## config.mk

```make
export PLATFORM = asap7
export DESIGN_NAME = mux_escritura_rtc
export DESIGN_NICKNAME = d
export VERILOG_FILES = /design/src/rtl/mux_escritura_rtc.sv
export SDC_FILE = /design/constraint.sdc
export NUM_CORES = 1
export LEC_CHECK = 0
export BUFFER_PORTS_ARGS = -buffer_cell BUFx2_ASAP7_75t_R
export CAP_MARGIN = 20
export CORE_MARGIN = 1.5
export CORE_UTILIZATION = 61
export CORNER = BC
export DETAILED_ROUTE_END_ITERATION = 12
export PLACE_DENSITY = 0.87
export SETUP_SLACK_MARGIN = 2.0
export SKIP_CTS_REPAIR_TIMING = 1
export SYNTH_ARGS = -nofsm -noshare
export SYNTH_HDL_FRONTEND = slang
export SYNTH_SLANG_ARGS = --single-unit
```

## constraint.sdc

```tcl
# times in ps, capacitances in fF
create_clock -name clk -period 490 [get_ports clk]
set_clock_uncertainty 5 [all_clocks]
set_input_delay 73.5 -clock clk [delete_from_list [all_inputs] [get_ports clk]]
set_output_delay 73.5 -clock clk [all_outputs]
set_load 2 [all_outputs]
```

## src/rtl/mux_escritura_rtc.sv

```systemverilog
// Merges write requests from the fecha/hora/crono edit controllers onto the
// single RTC write engine: per-source accept/buffer, fixed-priority arbiter, timeout.

module mux_escritura_rtc_src (
  input  logic       clk,
  input  logic       resetM,
  input  logic       req_i,
  input  logic [1:0] campo_i,
  input  logic [7:0] dato_i,
  input  logic       clr_i,
  output logic       ack_o,
  output logic       pend_o,
  output logic       bad_o,
  output logic [1:0] campo_o,
  output logic [7:0] dato_o
);
  logic       ack_q, pend_q;
  logic [1:0] campo_q;
  logic [7:0] dato_q;
  logic       acc;

  // A request is only looked at while nothing from this source is queued.
  assign acc   = req_i & ~pend_q;
  assign bad_o = acc & (campo_i == 2'd3);

  always_ff @(posedge clk or negedge resetM) begin
    if (!resetM) begin
      ack_q   <= 1'b0;
      pend_q  <= 1'b0;
      campo_q <= 2'd0;
      dato_q  <= 8'd0;
    end else begin
      ack_q <= acc;
      if (acc && !bad_o) begin
        pend_q  <= 1'b1;
        campo_q <= campo_i;
        dato_q  <= dato_i;
      end else if (clr_i) begin
        pend_q <= 1'b0;
      end
    end
  end

  assign ack_o   = ack_q;
  assign pend_o  = pend_q;
  assign campo_o = campo_q;
  assign dato_o  = dato_q;
endmodule

module mux_escritura_rtc #(
  parameter int          TIMEOUT   = 255,
  parameter logic [7:0]  DIR_HORA  = 8'h21,
  parameter logic [7:0]  DIR_FECHA = 8'h24,
  parameter logic [7:0]  DIR_CR    = 8'h41
) (
  input  logic       clk,
  input  logic       resetM,
  input  logic       req_fecha,
  input  logic       req_hora,
  input  logic       req_cr,
  input  logic [1:0] campo_fecha,
  input  logic [1:0] campo_hora,
  input  logic [1:0] campo_cr,
  input  logic [7:0] dato_fecha,
  input  logic [7:0] dato_hora,
  input  logic [7:0] dato_cr,
  output logic       ack_fecha,
  output logic       ack_hora,
  output logic       ack_cr,
  output logic       wr_start,
  output logic [7:0] wr_addr,
  output logic [7:0] wr_data,
  input  logic       wr_done,
  input  logic       clr_err,
  output logic       busy,
  output logic [2:0] err
);
  localparam int         NSRC    = 3;
  localparam logic [7:0] TO_LAST = 8'(TIMEOUT - 1);

  typedef enum logic [1:0] {IDLE, START, WAIT} state_t;

  // Lane index matches the err bit: 2 = fecha, 1 = hora, 0 = crono.
  logic [NSRC-1:0]       req, ack, pend, bad, clr;
  logic [NSRC-1:0][1:0]  campo_in, campo_buf;
  logic [NSRC-1:0][7:0]  dato_in, dato_buf;

  state_t     state_q;
  logic [1:0] sel_q, sel_nxt;
  logic [7:0] cnt_q;
  logic       wr_start_q;
  logic [7:0] wr_addr_q, wr_data_q;
  logic [2:0] err_q, err_set;
  logic       fin, tmo;

  assign req      = {req_fecha, req_hora, req_cr};
  assign campo_in = {campo_fecha, campo_hora, campo_cr};
  assign dato_in  = {dato_fecha, dato_hora, dato_cr};

  for (genvar g = 0; g < NSRC; g++) begin : g_src
    mux_escritura_rtc_src u_src (
      .clk     (clk),
      .resetM  (resetM),
      .req_i   (req[g]),
      .campo_i (campo_in[g]),
      .dato_i  (dato_in[g]),
      .clr_i   (clr[g]),
      .ack_o   (ack[g]),
      .pend_o  (pend[g]),
      .bad_o   (bad[g]),
      .campo_o (campo_buf[g]),
      .dato_o  (dato_buf[g])
    );
  end

  function automatic logic [7:0] base_addr(input logic [1:0] idx);
    case (idx)
      2'd2:    return DIR_FECHA;
      2'd1:    return DIR_HORA;
      default: return DIR_CR;
    endcase
  endfunction

  assign sel_nxt = pend[2] ? 2'd2 : (pend[1] ? 2'd1 : 2'd0);

  // A done arriving on the limit cycle still counts as success.
  assign fin     = (state_q == WAIT) && (wr_done || (cnt_q == TO_LAST));
  assign tmo     = (state_q == WAIT) && !wr_done && (cnt_q == TO_LAST);
  assign clr     = fin ? (3'b001 << sel_q) : 3'b000;
  assign err_set = (tmo ? (3'b001 << sel_q) : 3'b000) | bad;

  always_ff @(posedge clk or negedge resetM) begin
    if (!resetM) begin
      state_q    <= IDLE;
      sel_q      <= 2'd0;
      cnt_q      <= 8'd0;
      wr_start_q <= 1'b0;
      wr_addr_q  <= 8'd0;
      wr_data_q  <= 8'd0;
      err_q      <= 3'd0;
    end else begin
      err_q <= (clr_err ? 3'd0 : err_q) | err_set;
      case (state_q)
        IDLE: begin
          if (|pend) begin
            sel_q      <= sel_nxt;
            wr_start_q <= 1'b1;
            wr_addr_q  <= base_addr(sel_nxt) + {6'd0, campo_buf[sel_nxt]};
            wr_data_q  <= dato_buf[sel_nxt];
            state_q    <= START;
          end
        end
        START: begin
          wr_start_q <= 1'b0;
          cnt_q      <= 8'd0;
          state_q    <= WAIT;
        end
        WAIT: begin
          if (fin) state_q <= IDLE;
          else     cnt_q   <= cnt_q + 8'd1;
        end
        default: state_q <= IDLE;
      endcase
    end
  end

  assign {ack_fecha, ack_hora, ack_cr} = ack;
  assign wr_start = wr_start_q;
  assign wr_addr  = wr_addr_q;
  assign wr_data  = wr_data_q;
  assign err      = err_q;
  assign busy     = (state_q != IDLE) || (|pend);
endmodule

```

## asap7_excerpts/config.mk

```make
# Excerpt of asap7/config.mk
# A value set with ?= is a default, which the design's own settings replace.
export DONT_USE_CELLS          = *x1p*_ASAP7* *xp*_ASAP7*
export DONT_USE_CELLS          += SDF* ICG*
export PLACE_DENSITY ?= 0.60
export MIN_ROUTING_LAYER       ?= M2
export MIN_CLK_ROUTING_LAYER   ?= M4
export MAX_ROUTING_LAYER       ?= M7
```

## asap7_excerpts/tech.lef

```lef
# Excerpt of asap7/lef/asap7_tech_1x_201209.lef
LAYER M1
  TYPE ROUTING ;
  DIRECTION VERTICAL ;
  PITCH 0.036 ;
  WIDTH 0.018 ;
END M1
LAYER M2
  TYPE ROUTING ;
  DIRECTION HORIZONTAL ;
  WIDTH 0.018 ;
  PITCH 0.045 0.036 ;
END M2
LAYER M3
  TYPE ROUTING ;
  DIRECTION VERTICAL ;
  PITCH 0.036 ;
  WIDTH 0.018 ;
END M3
LAYER M4
  TYPE ROUTING ;
  DIRECTION HORIZONTAL ;
  PITCH 0.048 ;
  WIDTH 0.024 ;
END M4
LAYER M5
  TYPE ROUTING ;
  DIRECTION VERTICAL ;
  PITCH 0.048 ;
  WIDTH 0.024 ;
END M5
LAYER M6
  TYPE ROUTING ;
  DIRECTION HORIZONTAL ;
  PITCH 0.064 ;
  WIDTH 0.032 ;
END M6
LAYER M7
  TYPE ROUTING ;
  DIRECTION VERTICAL ;
  PITCH 0.064 ;
  WIDTH 0.032 ;
  TYPE ROUTING ;
  DIRECTION VERTICAL ;
END M7
# Excerpt of asap7/lef/asap7sc7p5t_28_R_1x_220121a.lef
SITE asap7sc7p5t
  CLASS CORE ;
  SIZE 0.054 BY 0.270 ;
END asap7sc7p5t
```

## asap7_excerpts/setRC.tcl

```tcl
# Excerpt of asap7/setRC.tcl
# kohm/um and fF/um, for estimates until the routed wires are extracted.
set_layer_rc -layer M2 -resistance 4.62311E-02 -capacitance 1.84542E-01
set_layer_rc -layer M3 -resistance 3.63251E-02 -capacitance 1.53955E-01
set_layer_rc -layer M4 -resistance 2.03083E-02 -capacitance 1.89434E-01
set_layer_rc -layer M5 -resistance 1.93005E-02 -capacitance 1.71593E-01
set_layer_rc -layer M6 -resistance 1.18619E-02 -capacitance 1.76146E-01
set_layer_rc -layer M7 -resistance 1.25311E-02 -capacitance 1.47030E-01
set_wire_rc -signal -resistance 3.23151E-02 -capacitance 1.73323E-01
set_wire_rc -clock -resistance 5.13971E-02 -capacitance 1.44549E-01
```

## asap7_excerpts/cells.lib

```liberty
/* Parts of the Liberty data used for synthesis and timing (excerpt, values as in the source).
   Cells: for some kinds of gate, the type with the most instances after synthesis. Some cells of
   the worst setup path after synthesis are included. Delay tables are given for some arcs of that
   path. The other tables are samples, cut to their first index points. All files have the units and
   conditions of the first. Other cells, attributes and tables are omitted. */
/* asap7/lib/NLDM/asap7sc7p5t_AO_RVT_FF_nldm_211120.lib.gz */
library (asap7sc7p5t_AO_RVT_FF_nldm_211120) {
  delay_model : table_lookup;
  capacitive_load_unit (1,ff);
  leakage_power_unit : "1pW";
  time_unit : "1ps";
  voltage_unit : "1V";
  nom_temperature : 0;
  nom_voltage : 0.77;
  operating_conditions (PVT_0P77V_0C) {
    process : 1;
    temperature : 0;
    voltage : 0.77;
  }
  lu_table_template (delay_template_7x7_x1) {
    variable_1 : input_net_transition;
    variable_2 : total_output_net_capacitance;
  }
  power_lut_template (power_template_7x7_x1) {
    variable_1 : input_transition_time;
    variable_2 : total_output_net_capacitance;
  }
  cell (AO21x1_ASAP7_75t_R) {
    area : 0.08748;
    leakage_power () {
      value : 82.0151;
    }
    pin (Y) {
      direction : output;
      function : "(A1 * A2) + (B)";
      internal_power () {
        related_pin : "B";
        when : "(!A1 * !A2)";
        rise_power (power_template_7x7_x1) {
          index_1 ("5, 10");
          index_2 ("0.72, 1.44");
          values ( \
            "0.124563, 0.130423", \
            "0.118582, 0.123404" \
          );
        }
      }
    }
    pin (A1) {
      direction : input;
      capacitance : 0.620008;
    }
    pin (A2) {
      direction : input;
      capacitance : 0.634173;
    }
    pin (B) {
      direction : input;
      capacitance : 0.634463;
    }
  }
  cell (AOI21x1_ASAP7_75t_R) {
    area : 0.11664;
    pin (Y) {
      direction : output;
      function : "(!A1 * !B) + (!A2 * !B)";
      timing () {
        related_pin : "A2";
        timing_sense : negative_unate;
        timing_type : combinational;
        cell_rise (delay_template_7x7_x1) {
          index_1 ("5, 10, 20, 40, 80, 160, 320");
          index_2 ("0.36, 0.72, 1.44, 2.88, 5.76, 11.52, 23.04");
          values ( \
            "6.61904, 7.57595, 9.43794, 13.1391, 20.4504, 35.0378, 64.2007", \
            "7.76555, 8.77546, 10.6628, 14.3608, 21.6687, 36.3202, 65.4578", \
            "9.39493, 10.5845, 12.7651, 16.7629, 24.143, 38.7732, 67.8957", \
            "11.7534, 13.1869, 15.8286, 20.4805, 28.7235, 43.594, 72.5818", \
            "15.2158, 17.0023, 20.3459, 26.1667, 36.0269, 52.7429, 82.5106", \
            "20.6427, 22.9044, 27.1395, 34.3163, 46.5634, 66.3428, 100.886", \
            "29.273, 32.1719, 37.6842, 47.0505, 62.379, 87.3435, 128.041" \
          );
        }
      }
    }
    pin (A1) {
      direction : input;
      capacitance : 1.23979;
    }
    pin (A2) {
      direction : input;
      capacitance : 1.08977;
    }
    pin (B) {
      direction : input;
      capacitance : 1.24162;
    }
  }
}
/* asap7/lib/NLDM/asap7sc7p5t_INVBUF_RVT_FF_nldm_220122.lib.gz */
library (asap7sc7p5t_INVBUF_RVT_FF_nldm_211120) {
  lu_table_template (delay_template_7x7_x1) {
    variable_1 : input_net_transition;
    variable_2 : total_output_net_capacitance;
  }
  cell (BUFx6f_ASAP7_75t_R) {
    area : 0.1458;
    pin (Y) {
      direction : output;
      function : "A";
      timing () {
        related_pin : "A";
        timing_sense : positive_unate;
        timing_type : combinational;
        cell_fall (delay_template_7x7_x1) {
          index_1 ("5, 10, 20, 40, 80, 160, 320");
          index_2 ("2.88, 5.76, 11.52, 23.04, 46.08, 92.16, 184.32");
          values ( \
            "11.6621, 13.293, 16.0337, 20.8956, 30.1405, 48.369, 84.7359", \
            "13.3651, 14.9841, 17.745, 22.5971, 31.841, 50.0699, 86.4332", \
            "16.4406, 18.0847, 20.795, 25.6444, 34.9128, 53.1437, 89.5148", \
            "20.8547, 22.59, 25.426, 30.38, 39.6808, 57.9089, 94.2168", \
            "27.0463, 28.9333, 31.9833, 37.1106, 46.4456, 64.7215, 101.006", \
            "35.7222, 37.8226, 41.1084, 46.4533, 55.8543, 74.0139, 110.301", \
            "48.2373, 50.5824, 54.2681, 60.1279, 69.7688, 87.9994, 124.265" \
          );
        }
      }
    }
    pin (A) {
      direction : input;
      capacitance : 1.33316;
    }
  }
  cell (INVx1_ASAP7_75t_R) {
    area : 0.04374;
    leakage_power () {
      value : 32.6162;
    }
    pin (Y) {
      direction : output;
      function : "!A";
    }
    pin (A) {
      direction : input;
      capacitance : 0.683716;
    }
  }
}
/* asap7/lib/NLDM/asap7sc7p5t_SIMPLE_RVT_FF_nldm_211120.lib.gz */
library (asap7sc7p5t_SIMPLE_RVT_FF_nldm_250407) {
  lu_table_template (delay_template_7x7) {
    variable_1 : input_net_transition;
    variable_2 : total_output_net_capacitance;
  }
  cell (NOR2x1_ASAP7_75t_R) {
    area : 0.08748;
    cell_leakage_power : 45.8729;
    leakage_power () {
      value : 45.8729;
    }
    pin (Y) {
      direction : output;
      function : "(!A * !B)";
    }
    pin (A) {
      direction : input;
      capacitance : 1.08944;
    }
    pin (B) {
      direction : input;
      capacitance : 1.10419;
    }
  }
  cell (OR5x1_ASAP7_75t_R) {
    area : 0.11664;
    pin (Y) {
      direction : output;
      function : "(A) + (B) + (C) + (D) + (E)";
      timing () {
        related_pin : "E";
        timing_sense : positive_unate;
        timing_type : combinational;
        cell_fall (delay_template_7x7) {
          index_1 ("5, 10, 20, 40, 80, 160, 320");
          index_2 ("0.72, 1.44, 2.88, 5.76, 11.52, 23.04, 46.08");
          values ( \
            "31.5083, 34.6834, 39.835, 48.3359, 63.0679, 90.3514, 143.77", \
            "32.3439, 35.5111, 40.6736, 49.1681, 63.9006, 91.1815, 144.6", \
            "33.7983, 36.968, 42.1233, 50.6051, 65.3382, 92.6386, 146.06", \
            "36.176, 39.3605, 44.5211, 53.0345, 67.7755, 95.0875, 148.482", \
            "39.1863, 42.4702, 47.7857, 56.4203, 71.3412, 98.781, 152.188", \
            "43.464, 46.8916, 52.3713, 61.2829, 76.4368, 104.05, 157.606", \
            "50.9656, 54.6716, 60.5459, 69.905, 85.5438, 113.487, 167.243" \
          );
        }
      }
    }
    pin (A) {
      direction : input;
      capacitance : 0.56734;
    }
    pin (B) {
      direction : input;
      capacitance : 0.522478;
    }
    pin (C) {
      direction : input;
      capacitance : 0.520474;
    }
    pin (D) {
      direction : input;
      capacitance : 0.52088;
    }
    pin (E) {
      direction : input;
      capacitance : 0.561649;
    }
  }
}
/* asap7/lib/NLDM/asap7sc7p5t_SEQ_RVT_FF_nldm_220123.lib */
library (asap7sc7p5t_SEQ_RVT_FF_nldm_220123) {
  power_lut_template (passive_power_template_7x1) {
    variable_1 : input_transition_time;
  }
  cell (DFFASRHQNx1_ASAP7_75t_R) {
    area : 0.37908;
    leakage_power () {
      value : 190.671;
    }
    pin (QN) {
      direction : output;
      function : "IQN";
    }
    pin (CLK) {
      direction : input;
      capacitance : 0.503152;
      internal_power () {
        when : "(!D * !RESETN * !SETN * !QN)";
        rise_power (passive_power_template_7x1) {
          index_1 ("5, 10");
          values ( \
            "0.3345, 0.32966" \
          );
        }
      }
    }
    pin (D) {
      direction : input;
      capacitance : 0.623429;
    }
    pin (RESETN) {
      direction : input;
      capacitance : 0.802909;
    }
    pin (SETN) {
      direction : input;
      capacitance : 1.16446;
    }
    ff (IQN,IQNN) {
      clear : "!SETN";
      clocked_on : "CLK";
      next_state : "!D";
      preset : "!RESETN";
    }
  }
}
```

# Word level (Yosys, flattened, before mapping)
# Cells that the tools add are included.
[totals]
output_inout_bits = 24
word_cells = 94
reg_bits = 68
inputBits = 37
[op_classes]
mux = 25
reduce_logical = 24
n_eq_ne = 11
n_lt_le_gt_ge = 1
bitwise_logic = 11
add_sub_neg = 2
n_shift = 1
[op_table]
columns = ["cell", "count"]
rows = [
  ["$mux W8", 4],
  ["$bmux W8 S2", 1],
  ["$pmux W8 S2", 1],
  ["$pmux W7 S2", 1],
  ["$reduce_bool A2 Y1", 6],
  ["$eq A2 B2 Y1 const B", 5],
  ["$mux W3", 3],
  ["$add A8 B1 Y8 const B", 1],
  ["$add A8 B2 Y8", 1],
  ["$eq A8 B8 Y1 const B", 1],
  ["$mux W1", 8],
  ["$mux W2", 4],
  ["$reduce_and A2 Y1", 4],
  ["$and A1 B1 Y1", 6],
  ["$logic_and A1 B1 Y1", 6],
  ["$ne A2 B2 Y1 const B", 3],
  ["$or A3 B3 Y3", 2],
  ["$pmux W2 S3", 1],
  ["$bmux W2 S2", 1],
  ["$eq A2 B1 Y1 const B", 2],
  ["$logic_not A1 Y1", 4],
  ["$lt A2 B3 Y1 const B", 1],
  ["$not A1 Y1", 3],
  ["$reduce_or A3 Y1", 1],
  ["other kinds (4)", 5],
]

# Depth between registers and ports, before layout
[depth]
ltp_word = 7
depth_mapped = 7
ltp_nobuf = 5

# Hierarchy
# Synthesis repeated with hierarchy kept, for this count alone.
[hier_totals]
cells_unflattened = 347
hier_area_um2 = 49.135
[modules_own_cells]
columns = ["module", "area_each_um2", "seq_area_each_um2", "cells_each", "instances"]
rows = [
  ["mux_escritura_rtc", 25.646, 10.993, 194, 1],
  ["mux_escritura_rtc_src", 7.829, 4.549, 51, 3],
]

# Worst setup path before layout
# OpenSTA, ideal clock, no wires.
[synth_path]
kind = "reg2reg"
startpoint = "register cnt_q[1]"
endpoint = "register cnt_q[1]"
path_buffers = 1
required_ps = 470.2
stages_incl_launch_ff = 6
path_slack_ps = 296.2
setup_time_ps = 14.8
t_arrival_ps = 173.9
period_less_slack_ps = 193.8
cell_sequence = "DFFASRHQNx1 > OR4x2 > OR5x1 > BUFx6f > AOI21x1 > AO221x2"
[synth_via]
elab_chain_cells = 5
word_cells_on_any_way = 8
classes_between = "add/sub: 1; eq/ne: 2; mux: 2; reduce/logical: 3"
[synth_lines]
columns = ["item", "line_no", "rtl"]
rows = [
  ["start, declared", "90", "logic [7:0] cnt_q;"],
  ["start signal, assigned", "160", "else cnt_q <= cnt_q + 8'd1;"],
  ["branches (longest 5 deep; another with $add A8 B1 Y8)", "--", ""],
]
# Several ways; the timed one is not identified. The select of a mux whose other input is x is not followed.
# A chain may end at the register's enable or synchronous reset.

# Worst setup path in the final report
[layout_path]
startpoint = "register g_src[2].u_src.pend_q"
endpoint = "output port busy"
[layout_via]
elab_chain_cells = 2
[layout_lines]
columns = ["item", "line_no", "rtl"]
rows = [
  ["start, declared", "17", "logic ack_q, pend_q;"],
  ["start signal, assigned", "29", "pend_q <= 1'b0;"],
  ["start signal, assigned", "35", "pend_q <= 1'b1;"],
  ["start signal, assigned", "39", "pend_q <= 1'b0;"],
  ["$reduce_or A3 Y1", "172", "assign busy = (state_q != IDLE) || (|pend);"],
  ["$logic_or A1 B1 Y1", "172", ""],
  ["end, declared", "75", "output logic busy,"],
]
# Every way passes these cells.

# Cells and area after synthesis, for the excerpt's cell types
[synth_cell_usage]
columns = ["lib_cell", "count", "total_area_um2"]
rows = [
  ["DFFASRHQNx1", 65, 24.640],
  ["INVx1", 52, 2.274],
  ["AO21x1", 41, 3.587],
  ["NOR2x1", 21, 1.837],
  ["AOI21x1", 6, 0.700],
  ["OR5x1", 4, 0.467],
  ["BUFx6f", 2, 0.292],
  ["other types (24)", 120, 12.101],
  ["total", 311, 45.898],
]

# Cell delays on the worst setup path before layout
# OpenSTA, ideal clock, no wires.
[synth_path_start]
kind = "reg2reg"
launch_clock_arrival_ps = 0.0
[synth_arcs]
columns = ["lib_cell", "arc", "edges", "in_slew_ps", "fanout", "output_load_fF", "cell_delay_ps"]
rows = [
  ["DFFASRHQNx1", "CLK -> QN", "rise -> fall", 0.0, 5, 3.08, 45.9],
  ["OR4x2", "A -> Y", "fall -> fall", 27.8, 4, 2.33, 35.8],
  ["OR5x1", "E -> Y", "fall -> fall", 14.5, 1, 1.33, 35.7],
  ["BUFx6f", "A -> Y", "fall -> fall", 14.9, 9, 6.93, 17.1],
  ["AOI21x1", "A2 -> Y", "fall -> rise", 9.5, 5, 2.78, 14.0],
  ["AO221x2", "A2 -> Y", "rise -> rise", 23.2, 1, 0.62, 25.6],
]
[synth_capture]
t_arrival_ps = 173.9
required_ps = 470.2
path_slack_ps = 296.2

==> impl_results.rst <==
.. list-table::
   :header-rows: 1

   * - Metric
     - Value
   * - Number of max-cap violations
     - 0
   * - Final Worst Setup Slack
     - 206 ps
   * - Relative area change from synthesis to final layout
     - 19.9%
   * - Fin crit share
     - between 50% and 60%
   * - Placeable core area
     - approximately 72 um2
   * - Leak pwr
     - around 24 nW
   * - Number of vias in the routed layout
     - 3289
   * - TritonCTS Sinks
     - 65
   * - Area occupied by registers
     - 24.6 um2
   * - Share of the core filled with cells in the final layout
     - 76.1%
   * - Final setup violation count
     - 0
   * - Pre-CTS worst setup slack
     - 244 ps
   * - Flip-flop and latch count after synthesis
     - 65
   * - Maximum buffer depth of the clock tree
     - 2
   * - Number of routed nets with antenna violations
     - 0
   * - Number of max-slew violations in the final report
     - 0
   * - Layout fillers
     - 378
   * - Max Clock Freq
     - 3520 MHz
   * - Top Ports
     - 61
   * - Endpoint required time on the critical path
     - 412 ps
   * - Number of levels the H-tree was split into
     - 3
   * - Iteration-0 DRC Markers
     - 66
   * - Nets
     - 470
   * - Area of the die
     - 136 um2
   * - Total gr overflow
     - 0
   * - Tot GR Track Use
     - 8.28%
   * - Final sum of negative setup slack
     - 0 ps
   * - Startpoint types
     - register
   * - Power density of the placed cells
     - approximately 15000 nW/um2
   * - Maximum number of pins on one net before global-route repair
     - 66
   * - RSZ-0062 raised after global routing
     - no
   * - Effective utilization at floorplan
     - 63.5%
   * - Hold WC Path Type
     - in2reg
   * - Status
     - finished, final reports clean
   * - Post-DP HPWL
     - between 600 and 700 um
   * - Number of instances in the synthesized netlist
     - approximately 310
   * - Endpoint arrival time on the critical path
     - 206 ps
   * - Hold Vio Cnt, Final
     - 0
   * - ANT cells
     - 0
   * - IO buf count
     - 57
   * - Vertical extent of the die
     - 11.7 um
   * - Type of the worst setup path
     - reg2out
   * - Sequential share of the synthesized area
     - 53.7%
   * - Global-route wire length before repair
     - between 1000 and 1500 um
   * - Clock network latency to the later pin of the worst-skew pair
     - around 46 ps
   * - Post-synthesis cell type count
     - 31
   * - Routed wire length
     - slightly below 900 um
   * - Clock tree from TritonCTS
     - done
   * - Warnings from Yosys
     - 1
   * - Routed wire per std cell
     - 1.78 um
   * - Worst Hold Slack
     - 33.1 ps
   * - Share of final-layout standard cells stronger than drive strength 1
     - between 20% and 30%
   * - Cell Area, Synth
     - 45.9 um2
   * - Mean instance size in the synthesized netlist
     - ~0.15 um2
   * - DRC violations left
     - 0
   * - Post-route minimum period
     - 284 ps
   * - Sort of element at the end of the critical path
     - output pin
   * - Global placer's final weighted congestion
     - 0.589
   * - Number of vias per cell after detailed routing
     - 6.59
   * - Maximum VDD drop
     - a little under 0.004 V
   * - Area of combinational cells with multiple inputs
     - 17.8 um2
   * - Vias in the first global route
     - ~3100
   * - Max_slew headroom
     - 31.3%
   * - Die Span X
     - 11.7 um
   * - Clock buffer count from CTS
     - 9
   * - Clk root buf
     - BUFx2
   * - Worst-margin pin slew
     - between 200 and 250 ps
   * - CP Max Fanout
     - 19
   * - Clock slew at reported path FFs
     - 23 ps
   * - 1st-pass router iterations
     - 4
   * - Standard-cell rows
     - 31
per-layer routing:
metal / GRT usage (%) / wire length (um)
M4: 2.50 / 110
M3: 16.4 / 425
M5: 3.76 / 52
M7: 0 / 0
M2: 18.0 / 298
M6: 0 / 0
cell usage in the layout, fill, tap and decap left out:
| cell type | instances |
|---|---|
| TIEHIx1 | 65 |
| TIELOx1 | 3 |
| INVx3 | 2 |
| NAND2x1 | 9 |
| OAI21x1 | 12 |
| XNOR2x2 | 1 |
| AND3x1 | 8 |
| AO21x1 | 41 |
| OR5x1 | 4 |
| DFFASRHQNx1 | 65 |
| OR2x2 | 3 |
| INVx2 | 1 |
| OR4x2 | 1 |
| BUFx8 | 1 |
| INVx1 | 52 |
| AO221x1 | 4 |
| AO32x2 | 2 |
| BUFx2 | 68 |
| OA211x2 | 7 |
| OR4x1 | 5 |
| AO31x2 | 1 |
| OR3x1 | 12 |
| AO32x1 | 4 |
| AND4x1 | 2 |
| AO221x2 | 1 |
| OA21x2 | 13 |
| AOI211x1 | 2 |
| NOR2x1 | 21 |
| AOI21x1 | 6 |
| AND2x2 | 19 |
| BUFx12 | 1 |
| OR3x4 | 1 |
registers in the layout, summed over array words and instances (netlist names):
register	cells
g_src.u_src.dato_o	24
wr_addr	5
g_src.u_src.campo_o	6
wr_data	8
err	3
wr_start	1
g_src.u_src.pend_o	3
g_src.u_src.ack_o	3
state_q	2
cnt_q	8
sel_q	2
worst max-delay path, stage by stage (launching register included):
cell	delay [ps]
DFFASRHQNx1	88
AND3x1	33
AND3x1	19
INVx1	6
BUFx2	15
cell type report:
| class | instances | area share [%] |
|---|---|---|
| timing repair buffer | 57 | 7.55 |
| multi-input combinational | 179 | 32.3 |
| inverter | 53 | 4.24 |
| tie | 68 | 5.40 |
| tap | 62 | 3.28 |
| clock inverter | 2 | 0.265 |
| sequential | 65 | 44.8 |
| clock buffer | 13 | 2.20 |
worst paths after layout:
check,startpoint,end,slack [ps],depth (start not counted)
max reg2reg,g_src[2].u_src.pend_o$_DFFE_PN0P_,wr_data[1]$_DFFE_PN0P_,237,5
max,g_src[2].u_src.pend_o$_DFFE_PN0P_,busy,206,4
min,dato_cr[0],g_src[0].u_src.dato_o[0]$_DFFE_PN0P_,33,2
max in group asynchronous,resetM,wr_data[1]$_DFFE_PN0P_,370,1
min in group asynchronous,resetM,cnt_q[2]$_DFFE_PN0P_,59,1
min reg2reg,wr_addr[0]$_DFFE_PN0P_,wr_addr[0]$_DFFE_PN0P_,34,1
stage by stage:
| step | area [um2] | total power [W] | instances |
|---|---|---|---|
| 2_1_floorplan | 48.8 | 0.000659 | 377 |
| 3_3_place_gp | 53.7 | 0.000714 | 484 |
| 3_5_place_dp | 53.7 | 0.000721 | 484 |
| 4_1_cts | 55.0 | 0.000839 | 499 |
| 5_1_grt | 55.0 | 0.000868 | 499 |
| 6_report | 55.0 | 0.000839 | 499 |
synth_stat cells (all sizes together):
library cell	number	area (um2)
AND2	19	1.66
AND3	8	0.700
AND4	2	0.204
AO21	41	3.59
AO221	5	0.744
AO31	1	0.233
AO32	6	0.729
AOI21	6	0.700
AOI211	2	0.350
BUF	12	1.06
DFFASRHQN	65	24.6
INV	53	2.33
NAND2	9	0.787
NOR2	21	1.84
OA21	13	1.33
OA211	7	0.816
OAI21	12	1.40
OR2	3	0.262
OR3	13	1.18
OR4	6	0.627
OR5	4	0.467
TIEHI	1	0.0437
TIELO	1	0.0437
XNOR2	1	0.160
kinds of logic (layout without fill, tap and decap cells):
logic type	after synthesis	in the layout	share of synthesized area [%]
AOI/OAI and AO/OA	93	93	21.5
xor gates and xnor gates	1	1	0.349
buffers and inverters	65	125	7.40
DFF	65	65	53.7
other	2	68	0.191
and+or+nand+nor	85	85	16.8
report_power, final:
part | internal [W] | total, W | switching (W)
clock network | 0.0000544 | 0.000122 | 0.0000674
registers | 0.000303 | 0.000377 | 0.0000740
logic | 0.000168 | 0.000340 | 0.000172
total | 0.000526 | 0.000839 | 0.000313
No activity file was read; power rests on OpenSTA's default activity.
